## config.mk

```make
export PLATFORM = asap7
export DESIGN_NAME = rggen_register_bus_adapter
export DESIGN_NICKNAME = d
export VERILOG_FILES = /design/src/rtl/rggen_register_bus_adapter.sv
export SDC_FILE = /design/constraint.sdc
export NUM_CORES = 1
export LEC_CHECK = 0
export BUFFER_PORTS_ARGS = -buffer_cell BUFx2_ASAP7_75t_R
export CORE_MARGIN = 3
export CORE_UTILIZATION = 50
export CORNER = WC
export DETAILED_ROUTE_END_ITERATION = 16
export GPL_TIMING_DRIVEN = 1
export PLACE_DENSITY = 0.82
export REMOVE_ABC_BUFFERS = 1
export SETUP_SLACK_MARGIN = 40.0
export SYNTH_ARGS = -nofsm -noshare
export SYNTH_HDL_FRONTEND = slang
export SYNTH_SLANG_ARGS = --single-unit
```

## constraint.sdc

```tcl
# times in ps, capacitances in fF
create_clock -name i_clk -period 490 [get_ports i_clk]
set_input_delay 49 -clock i_clk [delete_from_list [all_inputs] [get_ports i_clk]]
set_output_delay 49 -clock i_clk [all_outputs]
set_load 3 [all_outputs]
```

## src/rtl/rggen_register_bus_adapter.sv

```systemverilog
// Host-bus to register-block adapter: registers one host request, broadcasts it to
// every register slot and returns one registered response built from the hitting slot.
module rggen_register_bus_adapter #(
    parameter int                       ADDRESS_WIDTH       = 8,
    parameter int                       LOCAL_ADDRESS_WIDTH = 8,
    parameter int                       BUS_WIDTH           = 32,
    parameter int                       REGISTERS           = 1,
    parameter bit                       PRE_DECODE          = 1'b0,
    parameter logic [ADDRESS_WIDTH-1:0] BASE_ADDRESS        = '0,
    parameter int                       BYTE_SIZE           = 256,
    parameter bit                       ERROR_STATUS        = 1'b0,
    parameter logic [BUS_WIDTH-1:0]     DEFAULT_READ_DATA   = '0
) (
    input  logic                           i_clk,
    input  logic                           i_rst_n,
    input  logic                           i_bus_valid,
    input  logic                           i_bus_write,
    input  logic [ADDRESS_WIDTH-1:0]       i_bus_address,
    input  logic [BUS_WIDTH-1:0]           i_bus_write_data,
    input  logic [BUS_WIDTH/8-1:0]         i_bus_strobe,
    output logic                           o_bus_ready,
    output logic [1:0]                     o_bus_status,
    output logic [BUS_WIDTH-1:0]           o_bus_read_data,
    output logic                           o_reg_valid,
    output logic                           o_reg_write,
    output logic [LOCAL_ADDRESS_WIDTH-1:0] o_reg_address,
    output logic [BUS_WIDTH-1:0]           o_reg_write_data,
    output logic [BUS_WIDTH/8-1:0]         o_reg_strobe,
    input  logic [REGISTERS-1:0]           i_reg_active,
    input  logic [REGISTERS-1:0]           i_reg_ready,
    input  logic [2*REGISTERS-1:0]         i_reg_status,
    input  logic [BUS_WIDTH*REGISTERS-1:0] i_reg_read_data
);

    localparam int STROBE_WIDTH = BUS_WIDTH / 8;
    localparam int WORD_LSB     = (STROBE_WIDTH > 1) ? $clog2(STROBE_WIDTH) : 0;

    localparam logic [LOCAL_ADDRESS_WIDTH-1:0] ALIGN_MASK  = {LOCAL_ADDRESS_WIDTH{1'b1}} << WORD_LSB;
    localparam logic [ADDRESS_WIDTH:0]         WINDOW_BASE = {1'b0, BASE_ADDRESS};
    localparam logic [ADDRESS_WIDTH:0]         WINDOW_SIZE = (ADDRESS_WIDTH + 1)'(BYTE_SIZE);

    localparam logic [1:0] STATUS_OKAY   = 2'b00;
    localparam logic [1:0] STATUS_SLVERR = 2'b10;
    localparam logic [1:0] STATUS_DECERR = 2'b11;
    localparam logic [1:0] NOHIT_STATUS  = ERROR_STATUS ? STATUS_SLVERR : STATUS_OKAY;

    typedef enum logic [1:0] {
        IDLE    = 2'b00,
        BUSY    = 2'b01,
        RESPOND = 2'b10
    } state_e;

    state_e                           r_state;
    logic                             r_in_window;
    logic                             r_reg_valid;
    logic                             r_reg_write;
    logic [LOCAL_ADDRESS_WIDTH-1:0]   r_reg_address;
    logic [BUS_WIDTH-1:0]             r_reg_write_data;
    logic [STROBE_WIDTH-1:0]          r_reg_strobe;
    logic                             r_bus_ready;
    logic [1:0]                       r_bus_status;
    logic [BUS_WIDTH-1:0]             r_bus_read_data;

    logic [ADDRESS_WIDTH:0]           w_window_offset;
    logic                             w_in_window;
    logic [LOCAL_ADDRESS_WIDTH-1:0]   w_local_address;
    logic                             w_hit;
    logic                             w_ready;
    logic [1:0]                       w_status;
    logic [BUS_WIDTH-1:0]             w_read_data;

    // Window check on the incoming address; an address below the base wraps to a large
    // offset in ADDRESS_WIDTH+1 bits, so a single compare covers both window edges.
    always_comb begin
        w_window_offset = {1'b0, i_bus_address} - WINDOW_BASE;
        w_in_window     = (PRE_DECODE == 1'b0) || (w_window_offset < WINDOW_SIZE);
        w_local_address = i_bus_address[LOCAL_ADDRESS_WIDTH-1:0] & ALIGN_MASK;
    end

    // Merge the slot responses; active is one-hot or zero, so masking and OR selects the hitter.
    always_comb begin
        w_hit       = |i_reg_active;
        w_ready     = 1'b0;
        w_status    = 2'b00;
        w_read_data = '0;
        for (int k = 0; k < REGISTERS; k++) begin
            w_ready     = w_ready | (i_reg_active[k] & i_reg_ready[k]);
            w_status    = w_status | (i_reg_status[2*k+:2] & {2{i_reg_active[k]}});
            w_read_data = w_read_data
                        | (i_reg_read_data[BUS_WIDTH*k+:BUS_WIDTH] & {BUS_WIDTH{i_reg_active[k]}});
        end
    end

    // Access FSM; owns every registered output on both the host and the register side.
    always_ff @(posedge i_clk or negedge i_rst_n) begin
        if (!i_rst_n) begin
            r_state          <= IDLE;
            r_in_window      <= 1'b0;
            r_reg_valid      <= 1'b0;
            r_reg_write      <= 1'b0;
            r_reg_address    <= '0;
            r_reg_write_data <= '0;
            r_reg_strobe     <= '0;
            r_bus_ready      <= 1'b0;
            r_bus_status     <= 2'b00;
            r_bus_read_data  <= '0;
        end else begin
            case (r_state)
                IDLE: begin
                    if (i_bus_valid) begin
                        r_state          <= BUSY;
                        r_in_window      <= w_in_window;
                        r_reg_valid      <= w_in_window;
                        r_reg_write      <= i_bus_write;
                        r_reg_address    <= w_local_address;
                        r_reg_write_data <= i_bus_write_data;
                        r_reg_strobe     <= i_bus_write ? i_bus_strobe : {STROBE_WIDTH{1'b0}};
                    end else begin
                        r_state <= IDLE;
                    end
                end
                BUSY: begin
                    if (!r_in_window) begin
                        r_state         <= RESPOND;
                        r_bus_ready     <= 1'b1;
                        r_bus_status    <= STATUS_DECERR;
                        r_bus_read_data <= r_reg_write ? {BUS_WIDTH{1'b0}} : DEFAULT_READ_DATA;
                    end else if (!w_hit) begin
                        r_state         <= RESPOND;
                        r_reg_valid     <= 1'b0;
                        r_bus_ready     <= 1'b1;
                        r_bus_status    <= NOHIT_STATUS;
                        r_bus_read_data <= r_reg_write ? {BUS_WIDTH{1'b0}} : DEFAULT_READ_DATA;
                    end else if (w_ready) begin
                        r_state         <= RESPOND;
                        r_reg_valid     <= 1'b0;
                        r_bus_ready     <= 1'b1;
                        r_bus_status    <= w_status;
                        r_bus_read_data <= r_reg_write ? {BUS_WIDTH{1'b0}} : w_read_data;
                    end else begin
                        // Selected register is stalling: keep the broadcast steady.
                        r_state <= BUSY;
                    end
                end
                RESPOND: begin
                    r_state         <= IDLE;
                    r_bus_ready     <= 1'b0;
                    r_bus_status    <= 2'b00;
                    r_bus_read_data <= '0;
                end
                default: begin
                    r_state         <= IDLE;
                    r_reg_valid     <= 1'b0;
                    r_bus_ready     <= 1'b0;
                    r_bus_status    <= 2'b00;
                    r_bus_read_data <= '0;
                end
            endcase
        end
    end

    assign o_bus_ready      = r_bus_ready;
    assign o_bus_status     = r_bus_status;
    assign o_bus_read_data  = r_bus_read_data;
    assign o_reg_valid      = r_reg_valid;
    assign o_reg_write      = r_reg_write;
    assign o_reg_address    = r_reg_address;
    assign o_reg_write_data = r_reg_write_data;
    assign o_reg_strobe     = r_reg_strobe;

`ifdef RGGEN_ENABLE_SVA
    rggen_register_bus_adapter_checker #(
        .REGISTERS (REGISTERS)
    ) u_checker (
        .i_clk        (i_clk),
        .i_rst_n      (i_rst_n),
        .i_reg_valid  (r_reg_valid),
        .i_reg_active (i_reg_active)
    );
`endif

endmodule

`ifdef RGGEN_ENABLE_SVA
// Protocol checker: at most one register may claim a broadcast access.
module rggen_register_bus_adapter_checker #(
    parameter int REGISTERS = 1
) (
    input logic                 i_clk,
    input logic                 i_rst_n,
    input logic                 i_reg_valid,
    input logic [REGISTERS-1:0] i_reg_active
);

    a_active_onehot0 : assert property (
        @(posedge i_clk) disable iff (!i_rst_n) i_reg_valid |-> $onehot0(i_reg_active)
    );

endmodule
`endif

```

## asap7_excerpts/config.mk

```make
# Excerpt of asap7/config.mk
# A value set with ?= is a default, which the design's own settings replace.
export DONT_USE_CELLS          = *x1p*_ASAP7* *xp*_ASAP7*
export DONT_USE_CELLS          += SDF* ICG*
export IO_PLACER_H             ?= M4
export IO_PLACER_V             ?= M5
export MIN_ROUTING_LAYER       ?= M2
export MIN_CLK_ROUTING_LAYER   ?= M4
export MAX_ROUTING_LAYER       ?= M7
```

## asap7_excerpts/tech.lef

```lef
# Excerpt of asap7/lef/asap7_tech_1x_201209.lef
LAYER M2
  TYPE ROUTING ;
  DIRECTION HORIZONTAL ;
  WIDTH 0.018 ;
  PITCH 0.045 0.036 ;
END M2
LAYER M3
  TYPE ROUTING ;
  DIRECTION VERTICAL ;
  PITCH 0.036 ;
  WIDTH 0.018 ;
END M3
LAYER M4
  TYPE ROUTING ;
  DIRECTION HORIZONTAL ;
  PITCH 0.048 ;
  WIDTH 0.024 ;
END M4
LAYER M5
  TYPE ROUTING ;
  DIRECTION VERTICAL ;
  PITCH 0.048 ;
  WIDTH 0.024 ;
END M5
LAYER M6
  TYPE ROUTING ;
  DIRECTION HORIZONTAL ;
  PITCH 0.064 ;
  WIDTH 0.032 ;
END M6
LAYER M7
  TYPE ROUTING ;
  DIRECTION VERTICAL ;
  PITCH 0.064 ;
  WIDTH 0.032 ;
  TYPE ROUTING ;
  DIRECTION VERTICAL ;
END M7
# Excerpt of asap7/lef/asap7sc7p5t_28_R_1x_220121a.lef
SITE asap7sc7p5t
  CLASS CORE ;
  SIZE 0.054 BY 0.270 ;
END asap7sc7p5t
```

## asap7_excerpts/setRC.tcl

```tcl
# Excerpt of asap7/setRC.tcl
# kohm/um and fF/um, for estimates until the routed wires are extracted.
set_layer_rc -layer M2 -resistance 4.62311E-02 -capacitance 1.84542E-01
set_layer_rc -layer M3 -resistance 3.63251E-02 -capacitance 1.53955E-01
set_layer_rc -layer M4 -resistance 2.03083E-02 -capacitance 1.89434E-01
set_layer_rc -layer M5 -resistance 1.93005E-02 -capacitance 1.71593E-01
set_layer_rc -layer M6 -resistance 1.18619E-02 -capacitance 1.76146E-01
set_layer_rc -layer M7 -resistance 1.25311E-02 -capacitance 1.47030E-01
set_wire_rc -signal -resistance 3.23151E-02 -capacitance 1.73323E-01
set_wire_rc -clock -resistance 5.13971E-02 -capacitance 1.44549E-01
```

## asap7_excerpts/cells.lib

```liberty
/* An excerpt, not the whole library; the values are those that the flow read. Cells: for some kinds
   of gate, the type with the most instances after synthesis of run 1. Some cells of the worst setup
   path after synthesis of run 1 are included. Delay tables are given for some arcs of that path,
   cut to the rows and columns near its slews and loads. Of an arc's conditions, only those that set
   its delay on the path are kept. Further tables are examples, with their first few index points
   only. All files have the units and conditions of the first. Other cells, attributes and tables
   are omitted. */
/* asap7/lib/NLDM/asap7sc7p5t_AO_RVT_SS_nldm_211120.lib.gz */
library (asap7sc7p5t_AO_RVT_SS_nldm_211120) {
  delay_model : table_lookup;
  capacitive_load_unit (1,ff);
  leakage_power_unit : "1pW";
  time_unit : "1ps";
  voltage_unit : "1V";
  input_threshold_pct_fall : 50;
  input_threshold_pct_rise : 50;
  nom_temperature : 100;
  nom_voltage : 0.63;
  output_threshold_pct_fall : 50;
  output_threshold_pct_rise : 50;
  slew_lower_threshold_pct_fall : 10;
  slew_lower_threshold_pct_rise : 10;
  slew_upper_threshold_pct_fall : 90;
  slew_upper_threshold_pct_rise : 90;
  operating_conditions (PVT_0P63V_100C) {
    process : 1;
    temperature : 100;
    voltage : 0.63;
  }
  lu_table_template (delay_template_7x7_x1) {
    variable_1 : input_net_transition;
    variable_2 : total_output_net_capacitance;
  }
  cell (AO21x1_ASAP7_75t_R) {
    area : 0.08748;
    leakage_power () {
      value : 1595.57;
    }
    pin (Y) {
      direction : output;
      function : "(A1 * A2) + (B)";
    }
    pin (A1) {
      direction : input;
      capacitance : 0.514506;
    }
    pin (A2) {
      direction : input;
      capacitance : 0.528252;
    }
    pin (B) {
      direction : input;
      capacitance : 0.529141;
    }
  }
  cell (AO21x2_ASAP7_75t_R) {
    area : 0.10206;
    pin (Y) {
      direction : output;
      function : "(A1 * A2) + (B)";
      timing () {
        related_pin : "B";
        timing_sense : positive_unate;
        timing_type : combinational;
        when : "(!A1 * A2)";
        cell_rise (delay_template_7x7_x1) {
          index_1 ("20, 40");
          index_2 ("1.44, 2.88, 5.76");
          values ( \
            "27.6767, 32.8423, 42.4477", \
            "34.3185, 39.5038, 49.1006" \
          );
        }
      }
    }
    pin (A1) {
      direction : input;
      capacitance : 0.514953;
    }
    pin (A2) {
      direction : input;
      capacitance : 0.529686;
    }
    pin (B) {
      direction : input;
      capacitance : 0.530288;
    }
  }
}
/* asap7/lib/NLDM/asap7sc7p5t_INVBUF_RVT_SS_nldm_220122.lib.gz */
library (asap7sc7p5t_INVBUF_RVT_SS_nldm_211120) {
  lu_table_template (delay_template_7x7_x1) {
    variable_1 : input_net_transition;
    variable_2 : total_output_net_capacitance;
  }
  cell (BUFx2_ASAP7_75t_R) {
    area : 0.0729;
    pin (Y) {
      direction : output;
      function : "A";
      timing () {
        related_pin : "A";
        timing_sense : positive_unate;
        timing_type : combinational;
        cell_rise (delay_template_7x7_x1) {
          index_1 ("20, 40, 80");
          index_2 ("1.44, 2.88, 5.76, 11.52");
          values ( \
            "29.897, 35.1704, 44.8399, 63.53", \
            "36.702, 41.9959, 51.6744, 70.2806", \
            "46.8935, 52.3365, 62.1418, 80.8792" \
          );
        }
      }
    }
    pin (A) {
      direction : input;
      capacitance : 0.5065;
    }
  }
  cell (INVx1_ASAP7_75t_R) {
    area : 0.04374;
    leakage_power () {
      value : 707.158;
    }
    pin (Y) {
      direction : output;
      function : "!A";
    }
    pin (A) {
      direction : input;
      capacitance : 0.578766;
    }
  }
  cell (INVx2_ASAP7_75t_R) {
    area : 0.05832;
    pin (Y) {
      direction : output;
      function : "!A";
      timing () {
        related_pin : "A";
        timing_sense : negative_unate;
        timing_type : combinational;
        cell_rise (delay_template_7x7_x1) {
          index_1 ("40, 80");
          index_2 ("1.44, 2.88");
          values ( \
            "19.1038, 26.0429", \
            "25.2373, 34.8508" \
          );
        }
      }
    }
    pin (A) {
      direction : input;
      capacitance : 1.10936;
    }
  }
}
/* asap7/lib/NLDM/asap7sc7p5t_SEQ_RVT_SS_nldm_220123.lib */
library (asap7sc7p5t_SEQ_RVT_SS_nldm_220123) {
  lu_table_template (delay_template_7x7) {
    variable_1 : input_net_transition;
    variable_2 : total_output_net_capacitance;
  }
  power_lut_template (passive_power_template_7x1) {
    variable_1 : input_transition_time;
  }
  cell (DFFASRHQNx1_ASAP7_75t_R) {
    area : 0.37908;
    leakage_power () {
      value : 4004.39;
    }
    pin (QN) {
      direction : output;
      function : "IQN";
      timing () {
        related_pin : "CLK";
        timing_sense : non_unate;
        timing_type : rising_edge;
        cell_fall (delay_template_7x7) {
          index_1 ("5, 10");
          index_2 ("2.88, 5.76");
          values ( \
            "103.894, 124.444", \
            "105.75, 126.286" \
          );
        }
      }
    }
    pin (CLK) {
      direction : input;
      capacitance : 0.433982;
      internal_power () {
        when : "(!D * !RESETN * !SETN * !QN)";
        rise_power (passive_power_template_7x1) {
          index_1 ("5, 10");
          values ( \
            "0.212268, 0.210696" \
          );
        }
      }
    }
    pin (D) {
      direction : input;
      capacitance : 0.527811;
    }
    pin (RESETN) {
      direction : input;
      capacitance : 0.704025;
    }
    pin (SETN) {
      direction : input;
      capacitance : 1.02641;
    }
    ff (IQN,IQNN) {
      clear : "!SETN";
      clocked_on : "CLK";
      next_state : "!D";
      preset : "!RESETN";
    }
  }
}
/* asap7/lib/NLDM/asap7sc7p5t_SIMPLE_RVT_SS_nldm_211120.lib.gz */
library (asap7sc7p5t_SIMPLE_RVT_SS_nldm_211120) {
  lu_table_template (delay_template_7x7_x1) {
    variable_1 : input_net_transition;
    variable_2 : total_output_net_capacitance;
  }
  cell (AND3x4_ASAP7_75t_R) {
    area : 0.20412;
    pin (Y) {
      direction : output;
      function : "(A * B * C)";
      timing () {
        related_pin : "C";
        timing_sense : positive_unate;
        timing_type : combinational;
        cell_rise (delay_template_7x7_x1) {
          index_1 ("20, 40");
          index_2 ("2.88, 5.76");
          values ( \
            "44.1928, 50.754", \
            "48.4401, 54.904" \
          );
        }
      }
    }
    pin (A) {
      direction : input;
      capacitance : 0.929651;
    }
    pin (B) {
      direction : input;
      capacitance : 0.88764;
    }
    pin (C) {
      direction : input;
      capacitance : 0.919501;
    }
  }
  cell (AND4x1_ASAP7_75t_R) {
    area : 0.10206;
    pin (Y) {
      direction : output;
      function : "(A * B * C * D)";
      timing () {
        related_pin : "D";
        timing_sense : positive_unate;
        timing_type : combinational;
        cell_rise (delay_template_7x7_x1) {
          index_1 ("40, 80, 160");
          index_2 ("0.72, 1.44, 2.88");
          values ( \
            "49.7909, 56.275, 67.2258", \
            "55.1889, 61.8948, 73.0476", \
            "63.6365, 70.4757, 81.997" \
          );
        }
      }
    }
    pin (A) {
      direction : input;
      capacitance : 0.553061;
    }
    pin (B) {
      direction : input;
      capacitance : 0.510941;
    }
    pin (C) {
      direction : input;
      capacitance : 0.507309;
    }
    pin (D) {
      direction : input;
      capacitance : 0.526481;
    }
  }
}
```

Use of the excerpt's cells after synthesis of run 1.
Instances and area: DFFASRHQNx1 (number 82, area 31.085 um2); INVx1 (number 80, area 3.499 um2); AO21x1 (number 51, area 4.461 um2); AND4x1 (number 32, area 3.266 um2); AO21x2 (number 30, area 3.062 um2); BUFx2 (number 14, area 1.021 um2); INVx2 (number 3, area 0.175 um2); AND3x4 (number 1, area 0.204 um2); other types (13) (number 66, area 6.109 um2); total (number 359, area 52.882 um2).

Cell delays on the worst setup path before layout of run 1. OpenSTA, ideal clock, no wires.

Kind: reg2reg. Launch clock arrival: 0.0 ps.

Arc by arc: DFFASRHQNx1 (pins CLK to QN, edges rise to fall, input slew 0.0 ps, load capacitance 4.74 fF, arc delay 115.3 ps, output arrival 115.3 ps); INVx2 (pins A to Y, edges fall to rise, input slew 77.5 ps, load capacitance 1.84 fF, arc delay 27.5 ps, output arrival 142.8 ps); AND3x4 (pins C to Y, edges rise to rise, input slew 33.6 ps, load capacitance 2.65 fF, arc delay 46.6 ps, output arrival 189.4 ps); BUFx2 (pins A to Y, edges rise to rise, input slew 22.7 ps, load capacitance 5.26 fF, arc delay 44.1 ps, output arrival 233.5 ps); AND4x1 (pins D to Y, edges rise to rise, input slew 42.9 ps, load capacitance 0.53 fF, arc delay 48.4 ps, output arrival 282.0 ps); AO21x2 (pins B to Y, edges rise to rise, input slew 20.6 ps, load capacitance 0.53 fF, arc delay 24.6 ps, output arrival 306.6 ps).

Data arrival time: 306.6 ps. Required time: 455.9 ps. Slack: 149.3 ps.

==> run metrics, run 1 <==
vias in the first global route=roughly 4.3k; Die X=about 16 um; PD cells=between 6000 and 7000 nW/um^2; min-delay src=i_bus_write; post-synth top area cell=DFFASRHQNx1; Pre-antenna DRT Iters=4; total track usage=under 10%; Congestion Overflow GR=0; routability cong.=between 0.5 and 0.6; nets@finish=about 760; post-synth top area share=between 50% and 60%; Critical path origin=r_state[0]$_DFF_PN0_; clock latency on the worst-skew pair=roughly 96 ps; slowest CP cell=DFFASRHQNx1; CTS Root Cell=BUFx2; Post-DP Area=between 60 and 70 um^2; row count=37; Post CTS Setup Buffer Count=0; Pins Over Slew Limit=0; status=finished clean; Final Hold Viols=0; final setup fails=0; # IOs=165; synth warn=1; critical path data required time=561 ps; Critical Path Start Type=flip-flop; area of the mapped netlist=around 53 um^2; sequential fraction of the synthesis area=between 50 and 60%; worst-path fanout max=30; vias after detailed routing=4592; final clock period utilization by the worst path=a little over four fifths; Clock Tree Buf Depth=2; design area=roughly 76 um^2; Final min period=414 ps; Worst setup EP type=flip-flop; slowest stage delay, CP=between 100 and 150 ps; worst slew pin tran=between 200 and 250 ps; DRC Markers=0; Leak Pwr=about 0.8 uW; # port buffers=160; cell breakdown of the critical path=AND3x1 > BUFx2 > AND3x1 > BUFx2 > AO21x1; clk_skew=~8.4 ps; Highest Clock Rate=~2400 MHz; routed vias/inst=roughly 6; DP HPWL=approximately 1200 um; Mapped Cells=359; H-tree Lvls=3; area of the core=around 100 um^2; largest net degree at the start of global routing=49; clk slew on worst S/H paths=about 55 ps; Initial Utilization=between 50% and 60%; Hold WC Path Type=input port to flip-flop; Layout Cells excl Fill=757; drt initial violations=~120; synthesis-stage register bit count=82; ANT cells=0; Die Y=16.3 um; crit path DAT=485 ps; RSZ-0062 raised after global routing=no; syn_area_per_cell=approximately 0.15 um^2; total die area=around 270 um^2; WL final=approximately 1600 um; Max-cap violations=0; clock sinks=between 80 and 90; worst-case vdd ir drop=between 3000 and 4000 uV; dpl cells=roughly 660; fin util=74.6%; share of layout cells above drive strength 1=between 50% and 60%; setup TNS=0 ps; CTS buffer count=9; slew margin rel.=27.6%; TritonCTS clock tree=built; WL per Instance=~2.2 um; Routed Antenna Nets=0; kind of critical path=flip-flop to flip-flop; Area Overhead vs Synth=44.5%; wire length of the first global-routing pass=about 2400 um; Area contributors post-synth=DFFASRHQNx1 (59%), AO21x1 (8.4%), AND2x2 (6.6%), INVx1 (6.6%), AND4x1 (6.2%); reg2reg start=r_state[0]$_DFF_PN0_; synth unique cells=21
## cell usage in the layout (no fill, tap or decap)
master / instances
BUFx2: 257
DFFASRHQNx1: 82
TIEHIx1: 82
INVx1: 80
AO21x1: 51
AND2x2: 40
AND4x1: 32
AO21x2: 30
AND3x1: 5
INVx2: 3
BUFx6f: 3
NAND2x1: 2
OR2x2: 2
AO22x2: 2
TIELOx1: 2
INVx3: 2
AND3x2: 1
AOI21x1: 1
NOR3x1: 1
OA21x2: 1
AND3x4: 1
BUFx10: 1
BUFx8: 1
BUFx3: 1
## synth_stat cells
library cell,number
AO22x2,2
BUFx6f,3
AND3x1,5
AND3x4,1
AO21x1,51
DFFASRHQNx1,82
AND2x2,40
NAND2x1,2
TIEHIx1,1
TIELOx1,1
NOR3x1,1
AND3x2,1
BUFx2,14
BUFx3,6
OR2x2,2
INVx2,3
AOI21x1,1
AND4x1,32
OA21x2,1
INVx1,80
AO21x2,30
## flip-flops by register name, indices dropped and copies added, names as in the netlist
signal	count
o_bus_read_data	32
o_bus_ready	1
o_bus_status	2
o_reg_address	6
o_reg_strobe	4
o_reg_valid	1
o_reg_write	1
o_reg_write_data	32
r_in_window	1
r_state	2
## per-stage QoR
step | power [uW] | setup WS (ps) | hold WS (ps)
2_1_floorplan | 319 | 55.2 | 20.8
3_3_place_gp | 394 | 116 | 91.8
3_5_place_dp | 397 | 107 | 93.6
4_1_cts | 481 | 78.0 | 0.283
5_1_grt | 499 | 60.2 | 1.46
6_report | 479 | 76.5 | 11.7
## logic make-up after synthesis
family | share of synthesized area [%]
AOI/OAI and AO/OA | 15.2
buffers and inverters | 10.7
DFF | 58.8
other | 0.165
and+or+nand+nor | 15.2
## repair_timing
action                     in CTS  in global routing
hold buffers                   81                  3
hold endpoints to repair      123                  7
gates resized for setup         0                  0
setup endpoints to repair       0                  0
## worst max-delay path: cells and delay by family (launching register included)
family | cells | cell delay (ps)
AO/OA/AOI/OAI | 1 | 23
buffers and inverters | 2 | 117
flip-flops | 1 | 131
AND/OR/NAND/NOR | 2 | 112
## cell type report
cell class | count | area, um^2
Inverter | 83 | 3.67
Clock inverter | 2 | 0.146
Tap cell | 74 | 2.16
Tie cell | 84 | 3.67
Fill cell | 487 | 26.1
Timing Repair Buffer | 251 | 18.5
Multi-Input combinational cell | 169 | 16.1
Clock buffer | 12 | 1.11
Sequential cell | 82 | 31.1
## metal layers
layer | global-route usage, % | wire length, um | vias to the layer above | part of all wire (%)
M3 | 11.4 | 625 | 426 | 38
M7 | 0 | 0 | - | 0
M2 | 14.6 | 509 | 2398 | 31
M5 | 3.61 | 124 | 0 | 7.6
M6 | 0 | 0 | 0 | 0
M4 | 7.28 | 384 | 81 | 23
M1 | - | - | 1687 | -
## final timing paths
kind,cells after the start,slack [ps],to
max,5,76,o_reg_strobe[0]$_DFFE_PN0P_
min,3,12,o_reg_write$_DFFE_PN0P_
max reg2reg,5,76,o_reg_strobe[0]$_DFFE_PN0P_
min reg2reg,2,101,o_reg_address[7]$_DFFE_PN0P_
max in group asynchronous,4,316,o_reg_strobe[3]$_DFFE_PN0P_
min in group asynchronous,3,23,o_reg_strobe[2]$_DFFE_PN0P_
## power by group
group          switching [uW]  total [uW]  internal [uW]
Clock                    48.1        77.6           29.5
Sequential               12.6         189            176
Combinational             122         212           90.0
Note: power is estimated with default switching activity, not from simulation.
==> run 2, diff against run 1 <==
==> constraint.sdc (replaced) <==
# times in ps, capacitances in fF
create_clock -name i_clk -period 430 [get_ports i_clk]
set_input_delay 43 -clock i_clk [delete_from_list [all_inputs] [get_ports i_clk]]
set_output_delay 43 -clock i_clk [all_outputs]
set_load 3 [all_outputs]
==> run metrics, run 2 (synthesis gave the netlist of run 1 again) <==
largest net degree at the start of global routing=41; Layout Cells excl Fill=between 700 and 800; Crit path max-delay family=simple AND/OR/NAND/NOR gates; H-tree Lvls=3; drt initial violations=roughly 160; most common cell after layout, fill and taps aside=BUFx2; Critical Path Start Type=flip-flop; Leak Pwr=roughly 0.8 uW; nets@finish=slightly below 800; Congestion Overflow GR=0; total die area=approximately 270 um^2; cell breakdown of the critical path=INVx2 > AND2x2 > AND4x1 > AO21x1; Die X=approximately 16 um; CP bufs+invs=1; dpl cells=roughly 660; CTS Root Cell=BUFx2; kind of critical path=flip-flop to flip-flop; WL final=~1700 um; Post-DP Area=about 70 um^2; wire length of the first global-routing pass=2540 um; final setup fails=0; clk slew on worst S/H paths=~58 ps; vias after detailed routing=between 4k and 5k; Post CTS Setup Buffer Count=0; PD cells=between 7000 and 8000 nW/um^2; DP HPWL=1250 um; routed vias/inst=6.21; commonest non-fill, non-tap cells in the layout=BUFx2 (261), DFFASRHQNx1 (82), TIEHIx1 (82); vias in the first global route=approximately 4.5k; worst slew pin tran=169 ps; worst-path fanout max=32; Area Overhead vs Synth=46.0%; Worst setup EP type=flip-flop; slowest stage delay, CP=~120 ps; Filler cells=about 470; slew margin rel.=a little under half; Pwr Total=558 uW; Die Y=between 15 and 20 um; clock sinks=82; TritonCTS clock tree=built; design area=77.2 um^2; ANT cells=0; Pre-antenna DRT Iters=4; final clock period utilization by the worst path=between 80% and 90%; routability cong.=around 0.53; clock latency on the worst-skew pair=between 90 and 100 ps; # IOs=around 170; crit path DAT=~450 ps; area of the core=between 100 and 150 um^2; status=finished clean; Hold WS=10.0 ps; Clock Tree Buf Depth=2; worst-case vdd ir drop=~3800 uV; WL per Instance=2.24 um; Hold WC Path Type=input port to asynchronous set/reset pin; Highest Clock Rate=2650 MHz; DRC Markers=0; RSZ-0062 raised after global routing=no; row count=37; Initial Utilization=between 50% and 60%; Pins Over Slew Limit=0; # hold bufs at CTS=84; Final Hold Viols=0; total track usage=under 10%; # port buffers=160; clk_skew=approximately 9.5 ps; slowest CP cell=DFFASRHQNx1; Final min period=about 380 ps; CTS buffer count=9; Max-cap violations=0; critical path data required time=between 500 and 600 ps; Routed Antenna Nets=0; share of layout cells above drive strength 1=between 50% and 60%
## run 2: worst paths after layout
kind                                                     to                        startpoint  cells past startpoint  slack [ps]
max                         o_bus_read_data[31]$_DFFE_PN0P_           r_in_window$_DFFE_PN0P_                      4          53
min                        o_reg_write_data[23]$_DFFE_PN0P_                           i_rst_n                      4          10
max reg2reg                 o_bus_read_data[31]$_DFFE_PN0P_           r_in_window$_DFFE_PN0P_                      4          53
min reg2reg                o_reg_write_data[19]$_DFFE_PN0P_  o_reg_write_data[19]$_DFFE_PN0P_                      2         101
max in group asynchronous  o_reg_write_data[25]$_DFFE_PN0P_                           i_rst_n                      4         363
min in group i_clk                     r_state[0]$_DFF_PN0_                       i_reg_ready                      5          11
## run 2: per-layer routing
metal,vias up,routed length [um],GRT usage [%]
M2,2487,534,15.0
M7,-,0,0
M5,0,112,3.39
M3,488,676,12.3
M1,1700,-,-
M6,0,0,0
M4,69,389,7.35
## run 2: through the flow
stage               setup slack [ps]  TNS (ps)  utilization, %
floorplan                      -4.85      -189               -
global placement                71.6         0            67.6
detailed placement              64.8         0            67.6
CTS                             55.4         0            75.0
global route                    43.9         0            75.3
finish                          52.8         0            75.3
## run 2: area by class of cell
type,count,area (um^2),share of cell area (%)
flip-flops and latches,82,31.1,40.3
repair buffers,257,19.1,24.8
multi-input cells,169,16.1,20.8
inverters,83,3.67,4.76
tie cells,84,3.67,4.76
well taps,74,2.16,2.79
clock buffers,14,1.36,1.76
clock inverters,1,0.0875,0.113
## run 2: worst register-to-register path: stages, from the launching register on
cell and delay [ps]:
DFFASRHQNx1 122, INVx2 25, AND2x2 98, AND4x1 77, AO21x1 30
## run 2: power by group
group	leakage [uW]	total (uW)	internal, uW	switching (uW)
registers	0.175	216	201	14.7
logic	0.604	245	104	140
clock network	0.0226	97.3	40.8	56.6
total	0.802	558	346	212
==> run 3, diff against run 2 <==
--- a/config.mk
+++ b/config.mk
@@ -6,12 +6,14 @@
 export NUM_CORES = 1
 export LEC_CHECK = 0
 export BUFFER_PORTS_ARGS = -buffer_cell BUFx2_ASAP7_75t_R
+export CELL_PAD_IN_SITES_DETAIL_PLACEMENT = 0
+export CELL_PAD_IN_SITES_GLOBAL_PLACEMENT = 2
 export CORE_MARGIN = 3
-export CORE_UTILIZATION = 50
+export CORE_UTILIZATION = 31
 export CORNER = WC
 export DETAILED_ROUTE_END_ITERATION = 16
 export GPL_TIMING_DRIVEN = 1
-export PLACE_DENSITY = 0.82
+export PLACE_DENSITY_LB_ADDON = 0.1
 export REMOVE_ABC_BUFFERS = 1
 export SETUP_SLACK_MARGIN = 40.0
 export SYNTH_ARGS = -nofsm -noshare
==> run metrics, run 3 (synthesis gave the netlist of run 1 again) <==
status=finished clean; vias in the first global route=4194; min-delay src=i_bus_valid; Critical Path Start Type=flip-flop; largest net degree at the start of global routing=between 40 and 50; clock sinks=82; slowest CP cell=DFFASRHQNx1; reg2reg end=o_reg_write_data[26]$_DFFE_PN0P_; Leak Pwr=between 0.8 and 0.9 uW; clk_skew=5.62 ps; sequential share of power=between 30% and 40%; Multi-input gate area=16.1 um^2; worst-case vdd ir drop=about 2000 uV; Final min period=~370 ps; Die Y=around 19 um; clk slew on worst S/H paths=between 30 and 40 ps; cell breakdown of the critical path=AND3x1 > BUFx5 > AND2x2 > AO21x1; post-cts resize count=0; Clk network pwr share=between 20% and 30%; Setup WS post-layout=60.5 ps; slowest stage delay, CP=roughly 130 ps; TritonCTS clock tree=built; WL per Instance=2.11 um; final setup fails=0; drt initial violations=approximately 110; fin util=46.9%; Initial Utilization=32.0%; Congestion Overflow GR=0; Reg2Reg Depth=4; vias after detailed routing=around 4.3k; hold path endpoint=r_state[0]$_DFF_PN0_; worst slew pin tran=183 ps; Area Overhead vs Synth=46.6%; setup TNS=0 ps; final clock period utilization by the worst path=a little under nine tenths; worst-path fanout max=44; total track usage=under 10%; DRC Markers=0; share of layout cells above drive strength 1=approximately half; Worst setup EP type=flip-flop; slew margin rel.=42.8%; Pwr Total=570 uW; row count=between 40 and 50; Internal Pwr Total=between 300 and 400 uW; CTS Root Cell=BUFx4; routability cong.=a little over 0.5; CTS buffer count=9; H-tree Lvls=3; Pre-antenna DRT Iters=4; # port buffers=160; RSZ-0062 raised after global routing=no; Highest Clock Rate=approximately 2700 MHz; Clock Tree Buf Depth=2; Pins Over Slew Limit=0; critical path data required time=a little under 500 ps; Die X=19.1 um; Routed Antenna Nets=0; Hold Path Depth=4; wire length of the first global-routing pass=2430 um; total die area=about 360 um^2; commonest non-fill, non-tap cells in the layout=BUFx2 (245), DFFASRHQNx1 (82), TIEHIx1 (82); PD cells=about 7300 nW/um^2; routed vias/inst=about 5.5; register area=31.1 um^2; DP HPWL=~1200 um; Final Hold Viols=0; area of the core=approximately 170 um^2; kind of critical path=flip-flop to flip-flop; clock latency on the worst-skew pair=~92 ps; Hold WC Path Type=input port to flip-flop; combinational share of power=a little over two fifths; Filler cells=between 900 and 1k; crit path DAT=between 400 and 500 ps; reg2reg start=r_state[0]$_DFF_PN0_; pre-CTS WS=roughly 56 ps; nets@finish=between 700 and 800; # IOs=roughly 170; Max-cap violations=0; reg2reg setup slack=approximately 60 ps; Net Sw Power=slightly above 200 uW; WL final=1640 um; Critical path origin=r_state[0]$_DFF_PN0_; ANT cells=0; sw frac=~36%; most common cell after layout, fill and taps aside=BUFx2
run 3: cell types whose count changed in the layout (fill, tap and decap cells not counted):
cell / before / now
BUFx2: 261 / 245
BUFx4: 0 / 9
BUFx6f: 5 / 3
BUFx5: 0 / 1
BUFx8: 2 / 3
INVx3: 0 / 1
INVx4: 1 / 0
run 3: repair_timing:
item | 4_1_cts | 5_1_grt
endpoints found under the setup margin | 0 | 14
setup buffers | 0 | 1
hold buffers | 76 | 5
endpoints found under the hold margin | 110 | 6
run 3: per-layer routing:
metal	track usage [%]	wire length, um	vias to the layer above
M7	0	0	-
M6	0	0	0
M5	3.21	144	0
M4	4.70	273	85
M3	8.94	628	248
M2	10.3	593	2293
M1	-	-	1686
run 3: layout make-up:
| class | count | area share [%] |
|---|---|---|
| tie cells | 84 | 4.74 |
| inverters | 83 | 4.74 |
| well taps | 94 | 3.54 |
| clock inverters | 1 | 0.0940 |
| clock buffers | 14 | 2.22 |
| repair buffers | 250 | 23.9 |
| multi-input cells | 169 | 20.7 |
| flip-flops and latches | 82 | 40.1 |
run 3: how the worst max path moves through the flow:
stage	endpoint
finish	o_reg_write_data[26]$_DFFE_PN0P_
global route	o_reg_write_data[26]$_DFFE_PN0P_
CTS	o_bus_read_data[5]$_DFFE_PN0P_
detailed placement	o_bus_read_data[18]$_DFFE_PN0P_
global placement	o_bus_read_data[12]$_DFFE_PN0P_
floorplan	o_reg_address[2]$_DFFE_PN0P_
run 3: power groups by stage:
stage / clock network [uW] / logic, uW / registers, uW
3_3_place_gp: 0 / 234 / 219
2_1_floorplan: 0 / 146 / 218
5_1_grt: 124 / 256 / 217
4_1_cts: 118 / 246 / 215
6_report: 115 / 240 / 215
3_5_place_dp: 0 / 235 / 220
run 3: critical path, delay by kind of cell, from the launching register on:
kind / cells / cell delay (ps)
flip-flops: 1 / 126
AND/OR/NAND/NOR: 2 / 108
buffers and inverters: 1 / 67
AO/OA/AOI/OAI: 1 / 24
run 3: stage by stage:
step                instances  hold WS [ps]  instance area, um^2
detailed placement        680          83.4                 69.8
floorplan                 418          14.8                 54.5
finish                    777          11.2                 77.5
global route              777          7.20                 77.5
global placement          680          82.1                 69.8
CTS                       771       0.00497                 77.1
